File: config.mk
export PLATFORM = ihp-sg13g2
export DESIGN_NAME = mini_cpu_mc
export DESIGN_NICKNAME = d
export VERILOG_FILES = /design/src/rtl/mini_cpu_pkg.sv /design/src/rtl/mini_cpu_alu.sv /design/src/rtl/mini_cpu_mc.sv
export SDC_FILE = /design/constraint.sdc
export NUM_CORES = 2
export LEC_CHECK = 0
export BUFFER_PORTS_ARGS = -buffer_cell sg13g2_buf_2
export CAP_MARGIN = 20
export CORE_MARGIN = 22
export CORE_UTILIZATION = 53
export DETAILED_ROUTE_END_ITERATION = 10
export PLACE_DENSITY = 0.74
export SLEW_MARGIN = 20
export SYNTH_ARGS = -nofsm -noshare
export SYNTH_HDL_FRONTEND = slang
export SYNTH_SLANG_ARGS = --single-unit
File: constraint.sdc
create_clock -name clk -period 38.7 [get_ports clk]
set_clock_uncertainty 0.15 [all_clocks]
set_input_delay 3.87 -clock clk [delete_from_list [all_inputs] [get_ports clk]]
set_output_delay 3.87 -clock clk [all_outputs]
set_load 0.02 [all_outputs]
File: src/rtl/mini_cpu_pkg.sv
// mini_cpu_pkg: shared types for the multi-cycle mini CPU.
//   opcode_e : 4-bit instruction opcodes
//   instr_t  : decoded view of a 16-bit instruction word
//   state_e  : control FSM states (also exported on the dbg_state port)
package mini_cpu_pkg;

    typedef enum logic [3:0] {
        OP_ADD   = 4'h0,
        OP_SUB   = 4'h1,
        OP_SLL   = 4'h2,
        OP_SRL   = 4'h3,
        OP_MUL   = 4'h4,
        OP_DIV   = 4'h5,
        OP_ADDI  = 4'h6,
        OP_SUBI  = 4'h7,
        OP_LOAD  = 4'h8,
        OP_STORE = 4'h9,
        OP_MOV   = 4'hA,
        OP_BEQ   = 4'hB,
        OP_BNE   = 4'hC,
        OP_JMP   = 4'hD,
        OP_ILL   = 4'hE,
        OP_HALT  = 4'hF
    } opcode_e;

    typedef struct packed {
        opcode_e    opcode;
        logic [3:0] rd;
        logic [3:0] rs1;
        logic [3:0] imm;   // rs2 index for register-register ops
    } instr_t;

    typedef enum logic [2:0] {
        ST_IDLE  = 3'd0,
        ST_FETCH = 3'd1,
        ST_EXEC  = 3'd2,
        ST_MEM   = 3'd3,
        ST_HALT  = 3'd4
    } state_e;

endpackage

File: src/rtl/mini_cpu_alu.sv
// mini_cpu_alu: combinational ALU for the mini CPU.
//   op  : instruction opcode
//   a   : R[rs1]
//   b   : R[rs2]
//   imm : 4-bit immediate, zero-extended for ADDI/SUBI
//   y   : result, modulo 2^XLEN (MOV passes a through)
module mini_cpu_alu
    import mini_cpu_pkg::*;
#(
    parameter int XLEN = 16
) (
    input  opcode_e          op,
    input  logic [XLEN-1:0]  a,
    input  logic [XLEN-1:0]  b,
    input  logic [3:0]       imm,
    output logic [XLEN-1:0]  y
);

    localparam int SHW = $clog2(XLEN);

    logic [XLEN-1:0] imm_z;
    logic [SHW-1:0]  shamt;

    assign imm_z = XLEN'(imm);
    assign shamt = b[SHW-1:0];

    always_comb begin
        y = '0;
        case (op)
            OP_ADD:  y = a + b;
            OP_SUB:  y = a - b;
            OP_SLL:  y = a << shamt;
            OP_SRL:  y = a >> shamt;
            OP_MUL:  y = a * b;
            // Divide by zero saturates to all-ones rather than trapping.
            OP_DIV:  y = (b == '0) ? '1 : a / b;
            OP_ADDI: y = a + imm_z;
            OP_SUBI: y = a - imm_z;
            OP_MOV:  y = a;
            default: y = '0;
        endcase
    end

endmodule

File: src/rtl/mini_cpu_mc.sv
// mini_cpu_mc: multi-cycle mini CPU (FETCH -> EXEC [-> MEM]).
//   clk, reset          : clock, synchronous active-high reset
//   prog_we/addr/data   : instruction memory load port, honoured only when not busy
//   start               : run from PC=0 when idle or halted
//   dbg_addr, dbg_data  : registered register read-back (1-cycle latency)
//   busy, halted, err   : run status; err marks a halt on the illegal opcode
//   retire              : one pulse per completed instruction
//   pc                  : current program counter
//   dbg_state           : current FSM state
// Handshake: there is no valid/ready pair; start and prog_we are level
// strobes sampled on each rising edge and simply dropped while busy=1.
module mini_cpu_mc
    import mini_cpu_pkg::*;
#(
    parameter int XLEN       = 16,
    parameter int NREG       = 8,
    parameter int IMEM_DEPTH = 16,
    parameter int DMEM_DEPTH = 16
) (
    input  logic                          clk,
    input  logic                          reset,
    input  logic                          prog_we,
    input  logic [$clog2(IMEM_DEPTH)-1:0] prog_addr,
    input  logic [15:0]                   prog_data,
    input  logic                          start,
    input  logic [3:0]                    dbg_addr,
    output logic [XLEN-1:0]               dbg_data,
    output logic                          busy,
    output logic                          halted,
    output logic                          err,
    output logic                          retire,
    output logic [$clog2(IMEM_DEPTH)-1:0] pc,
    output state_e                        dbg_state
);

    localparam int PW = $clog2(IMEM_DEPTH);
    localparam int DW = $clog2(DMEM_DEPTH);
    localparam int RW = $clog2(NREG);

    state_e          state, state_n;
    instr_t          ir;
    logic [15:0]     imem [IMEM_DEPTH];
    logic [XLEN-1:0] dmem [DMEM_DEPTH];
    logic [XLEN-1:0] regs [NREG];

    logic [RW-1:0]   rd_i, rs1_i, rs2_i, dbg_i;
    logic [XLEN-1:0] rd_v, rs1_v, rs2_v, alu_y, wb_data;
    logic [DW-1:0]   dm_addr;
    logic [PW-1:0]   pc_n, pc_inc, pc_br, pc_jmp;
    logic            wb_en, dm_we, retire_c, err_n;

    // Register fields wrap modulo NREG so any 4-bit field is a legal index.
    function automatic logic [RW-1:0] ridx(input logic [3:0] f);
        return RW'(int'(f) % NREG);
    endfunction

    assign rd_i  = ridx(ir.rd);
    assign rs1_i = ridx(ir.rs1);
    assign rs2_i = ridx(ir.imm);
    assign dbg_i = ridx(dbg_addr);

    // R0 is hard-wired to zero on every read path.
    assign rd_v  = (rd_i  == '0) ? '0 : regs[rd_i];
    assign rs1_v = (rs1_i == '0) ? '0 : regs[rs1_i];
    assign rs2_v = (rs2_i == '0) ? '0 : regs[rs2_i];

    assign dm_addr = DW'(rs1_v + XLEN'(ir.imm));
    assign pc_inc  = pc + PW'(1);
    // Sign-extend to 32 bits then truncate: gives PC + sext(imm) mod IMEM_DEPTH.
    assign pc_br   = pc + PW'({{28{ir.imm[3]}}, ir.imm});
    assign pc_jmp  = PW'({ir.rs1, ir.imm});

    mini_cpu_alu #(.XLEN(XLEN)) u_alu (
        .op  (ir.opcode),
        .a   (rs1_v),
        .b   (rs2_v),
        .imm (ir.imm),
        .y   (alu_y)
    );

    always_ff @(posedge clk) begin
        if (reset) state <= ST_IDLE;
        else       state <= state_n;
    end

    always_comb begin
        state_n  = state;
        pc_n     = pc;
        err_n    = err;
        wb_en    = 1'b0;
        wb_data  = alu_y;
        dm_we    = 1'b0;
        retire_c = 1'b0;
        case (state)
            ST_IDLE, ST_HALT: begin
                if (start) begin
                    state_n = ST_FETCH;
                    pc_n    = '0;
                    err_n   = 1'b0;
                end
            end
            ST_FETCH: state_n = ST_EXEC;
            ST_EXEC: begin
                state_n = ST_FETCH;
                case (ir.opcode)
                    OP_ADD, OP_SUB, OP_SLL, OP_SRL, OP_MUL, OP_DIV,
                    OP_ADDI, OP_SUBI, OP_MOV: begin
                        wb_en    = 1'b1;
                        pc_n     = pc_inc;
                        retire_c = 1'b1;
                    end
                    OP_LOAD, OP_STORE: state_n = ST_MEM;
                    OP_BEQ: begin
                        pc_n     = (rd_v == rs1_v) ? pc_br : pc_inc;
                        retire_c = 1'b1;
                    end
                    OP_BNE: begin
                        pc_n     = (rd_v != rs1_v) ? pc_br : pc_inc;
                        retire_c = 1'b1;
                    end
                    OP_JMP: begin
                        pc_n     = pc_jmp;
                        retire_c = 1'b1;
                    end
                    OP_HALT: begin
                        state_n  = ST_HALT;
                        retire_c = 1'b1;
                    end
                    default: begin
                        // Illegal opcode: stop without retiring or writing anything.
                        state_n = ST_HALT;
                        err_n   = 1'b1;
                    end
                endcase
            end
            ST_MEM: begin
                state_n  = ST_FETCH;
                pc_n     = pc_inc;
                retire_c = 1'b1;
                if (ir.opcode == OP_LOAD) begin
                    wb_en   = 1'b1;
                    wb_data = dmem[dm_addr];
                end else begin
                    dm_we = 1'b1;
                end
            end
            default: state_n = ST_IDLE;
        endcase
    end

    assign busy      = (state == ST_FETCH) || (state == ST_EXEC) || (state == ST_MEM);
    assign halted    = (state == ST_HALT);
    // A reset cycle aborts whatever instruction is in flight, so it never retires.
    assign retire    = retire_c && !reset;
    assign dbg_state = state;

    always_ff @(posedge clk) begin
        if (reset) begin
            pc       <= '0;
            err      <= 1'b0;
            ir       <= '0;
            dbg_data <= '0;
            for (int i = 0; i < NREG; i++) regs[i] <= '0;
        end else begin
            pc       <= pc_n;
            err      <= err_n;
            dbg_data <= (dbg_i == '0) ? '0 : regs[dbg_i];
            if (state == ST_FETCH) ir <= instr_t'(imem[pc]);
            if (wb_en && rd_i != '0) regs[rd_i] <= wb_data;
        end
    end

    // Memories are not reset; reset only blocks a store that is in flight.
    always_ff @(posedge clk) begin
        if (prog_we && !busy) imem[prog_addr] <= prog_data;
    end

    always_ff @(posedge clk) begin
        if (dm_we && !reset) dmem[dm_addr] <= rd_v;
    end

endmodule

==> results.py <==
metrics = {
    "cts": {
        "clkLatencyLatePin_ns": 0.38,
        "number_of_buffers_inserted_during_clock_tree_synthesis": 97,
        "post-cts-setup-buffer-count": 0,
        "cts_hold_buffers": 0,
        "clockRootBuffer": "sg13g2_buf_16",
        "cts.sinks": 630,
        "cts-root-to-sink-buffers": 3,
        "cts-htree-levels": 4,
        "cts.reportedPaths.clkPinSlew_ns": 0.02,
        "cts_tree": "built",
        "count_of_cells_resized_by_post_cts_repair": 0,
    },
    "floorplanning": {
        "std_cell_rows": 111,
        "chipHeight_um": 465,
        "die_area_um2": 217000,
        "tap_cells": 0,
        "start_util_pct": 53.3,
        "pin_count": 55,
        "die_width_um": 465,
        "fp.coreArea_um2": 177000,
    },
    "worst_setup_path": {
        "critical-path-slowest-cell": "sg13g2_a221oi_1",
        "reg2reg_setup_slack_ns": 16.76,
        "rr_endpoint": "regs[5][0]",
        "critical_path.startpoint_type": "register",
        "critPathTopFamily": "compound AO/OA/AOI/OAI gates",
        "worst_path_most_repeated_cell": "sg13g2_a221oi_1",
        "critical_path.reg2reg.startpoint": "pc_jmp[2]",
        "cp_num_cells": 91,
        "critical_path.n_buffers_inverters": 12,
        "worst-setup-path-type": "register to register",
        "cp_max_fo": 8,
        "timing.critical_path.arrival_ns": 22.01,
        "worst_path_largest_cell_delay_ns": 0.75,
        "cp_data_required_time_ns": 38.77,
        "endpoint_kind": "register",
        "rr_worst_depth": 91,
    },
    "yosys": {
        "ys_ff_latch": 630,
        "synth-compound-area-share_pct": 16.9,
        "post_synthesis_average_cell_area_um2": 14.4,
        "combinational_family_with_the_most_area_after_synthesis": "simple AND/OR/NAND/NOR gates",
        "syn_area_um2": 94100,
        "yosys.area_share.xor_xnor_pct": 7.29,
        "number_of_unique_standard_cell_types_used_by_synthesis": 43,
        "muxShareOfSynthArea_pct": 13.2,
        "simple_gate_share_of_the_synthesized_area_pct": 20.3,
        "synthCells": 6527,
        "yosys.area.top_type_share_pct": 32.8,
        "synth.area.top_cells": "sg13g2_dfrbpq_1 (33%), sg13g2_mux2_1 (8.6%), sg13g2_o21ai_1 (6.3%)",
        "synth_top_cell_by_area": "sg13g2_dfrbpq_1",
        "ys.warnings.count": 1,
        "ys_seq_area_share_pct": 32.8,
    },
    "placed_design": {
        "placement.setup.worst_slack_ns": 17.52,
        "hpwl_mm": 178,
        "portBuffers": 51,
        "gp_congestion": 0.616,
    },
    "sta": {
        "hold_violations": 0,
        "max_slew_margin_pct": 60.4,
        "fanout_violations": 1,
        "grt_setup_unrepaired": "no",
        "postLayoutSetupSlackWorst_ns": 16.76,
        "slew_viol_final": 0,
        "period_needed_ns": 21.94,
        "crit_share_post_route_pct": 56.7,
        "report.final.setup_viol": 0,
        "maxClockFrequency_ghz": 0.0456,
        "tightest_slew_ns": 0.992,
        "finalSetupTns_ns": 0,
    },
    "cells_and_area": {
        "layout-drive-gt1-share_pct": 2.95,
        "multi_input_comb_area_um2": 54400,
        "area.growth.synth_to_final_pct": 6.10,
        "num_antenna_cells": 0,
        "ff_latch_area_um2": 30900,
        "fillers": 9605,
        "design.final.nets": 7018,
    },
    "pwr": {
        "vdd.ir_drop.worst_mv": 2.03,
        "pwr_density_nw_per_um2": 27.0,
        "standby_leakage_power_nw": 5300,
    },
    "worst_hold_path": {
        "hold-path-endpoint": "dmem[13][8]",
        "min_from": "dmem[13][8]",
        "worst_hold_path.num_cells": 2,
        "holdCritPathClass": "register to register",
    },
    "route": {
        "routed_via_density": 6.96,
        "count_of_antenna_violating_nets_left_after_detailed_routing": 0,
        "drt_wl_total_mm": 224,
        "first_pass_iters": 7,
        "detail_route.wl_per_cell_um": 32.0,
        "total_number_of_vias": 48634,
        "detailedRoute.firstIterationViolations": 4161,
        "remaining_drc_errors": 0,
    },
    "status": {
        "outcome": "finished, violations left",
        "failing_checks": "fanout limit",
    },
    "global_route": {
        "antenna_found_initial": 0,
        "grt_pass1_wl_mm": 336,
        "grt_start_max_net_pins": 17,
        "via_count_of_the_first_global_routing_pass": 46271,
        "grt-ovfl-total": 0,
        "grt_use_total_pct": 13.0,
    },
    "flow_run": {
        "max_cap_violations": 0,
    },
}
-- worst max path at each step --
stage,endpoint,from
finish,regs[5][0],pc_jmp[2]
global route,regs[5][0],pc_jmp[2]
CTS,regs[5][0],pc_jmp[2]
detailed placement,regs[5][0],pc_jmp[2]
global placement,regs[2][0],pc_jmp[2]
floorplan,regs[2][0],pc_jmp[2]
-- state kept, by name (all words and copies together) (netlist names) --
signal,flops
err,1
dbg_state,3
dbg_data,16
regs,112
pc_jmp,4
dmem,256
imem,224
ir,10
pc,4
-- kinds of logic after synthesis --
| group | Yosys count |
|---|---|
| simple gates | 2261 |
| compound gates | 1543 |
| other cells | 1 |
| mux | 560 |
| buf+inv | 1059 |
| xor+xnor | 473 |
| flops | 630 |
-- report_power, final --
| part | internal (mW) | switching [mW] |
|---|---|---|
| Clock | 0.368 | 0.194 |
| Combinational | 0.424 | 0.723 |
| Sequential | 0.962 | 0.0232 |
-- synth_stat cells (all sizes together) --
cell / instances
a21o: 105
a21oi: 379
a221oi: 202
a22oi: 203
and2: 107
and3: 38
and4: 31
buf: 940
dfrbpq: 630
inv: 119
mux2: 445
mux4: 115
nand2: 782
nand2b: 67
nand3: 202
nand3b: 19
nand4: 65
nor2: 546
nor2b: 88
nor3: 147
nor4: 66
o21ai: 654
or2: 59
or3: 28
or4: 16
tiehi: 1
xnor2: 389
xor2: 84
-- per-stage QoR --
step           instances  hold WS (ns)  cell area [um2]  utilization [%]  total power [mW]
5_1_grt             6990         0.145            99900             56.6              2.81
2_1_floorplan       7156         0.113            98700                -              1.98
6_report            6990         0.130            99900             56.6              2.70
3_3_place_gp        6891         0.121            95400             54.0              2.07
4_1_cts             6990         0.133            99900             56.6              2.67
3_5_place_dp        6891         0.126            95400             54.0              2.10
-- layer usage --
metal | part of all wire (%) | wire length (um) | global-route usage (%)
Metal5 | 1.2 | 2800 | 0.332
Metal4 | 8.5 | 19000 | 1.20
Metal3 | 44 | 99000 | 21.1
Metal2 | 46 | 103000 | 30.3
-- layout by cell type, fill, tap and decap left out, types with 51 or more instances in the layout --
master             n
sg13g2_nand2_1   776
sg13g2_o21ai_1   654
sg13g2_dfrbpq_1  630
sg13g2_tiehi     630
sg13g2_buf_1     624
sg13g2_nor2_1    541
sg13g2_mux2_1    445
sg13g2_xnor2_1   389
sg13g2_a21oi_1   366
sg13g2_a22oi_1   203
sg13g2_a221oi_1  202
sg13g2_nand3_1   202
sg13g2_nor3_1    142
sg13g2_inv_1     116
sg13g2_mux4_1    115
sg13g2_and2_1    107
sg13g2_a21o_1    100
sg13g2_buf_16     98
sg13g2_nor2b_1    86
sg13g2_xor2_1     84
sg13g2_nand2b_1   66
sg13g2_nand4_1    65
sg13g2_or2_1      58
sg13g2_nor4_1     56
sg13g2_buf_2      51
-- layout make-up --
| class | count | share of cell area [%] |
|---|---|---|
| Tie cell | 630 | 4.58 |
| Inverter | 119 | 0.654 |
| Sequential cell | 630 | 30.9 |
| Timing Repair Buffer | 675 | 5.00 |
| Clock inverter | 1 | 0.0109 |
| Clock buffer | 98 | 4.45 |
| Multi-Input combinational cell | 4837 | 54.4 |
-- worst min-delay path, stage by stage, from the launching register on --
cell             delay, ns
sg13g2_dfrbpq_1       0.17
sg13g2_nand2_1        0.04
sg13g2_o21ai_1        0.04
Note: power is estimated with default switching activity, not from simulation.
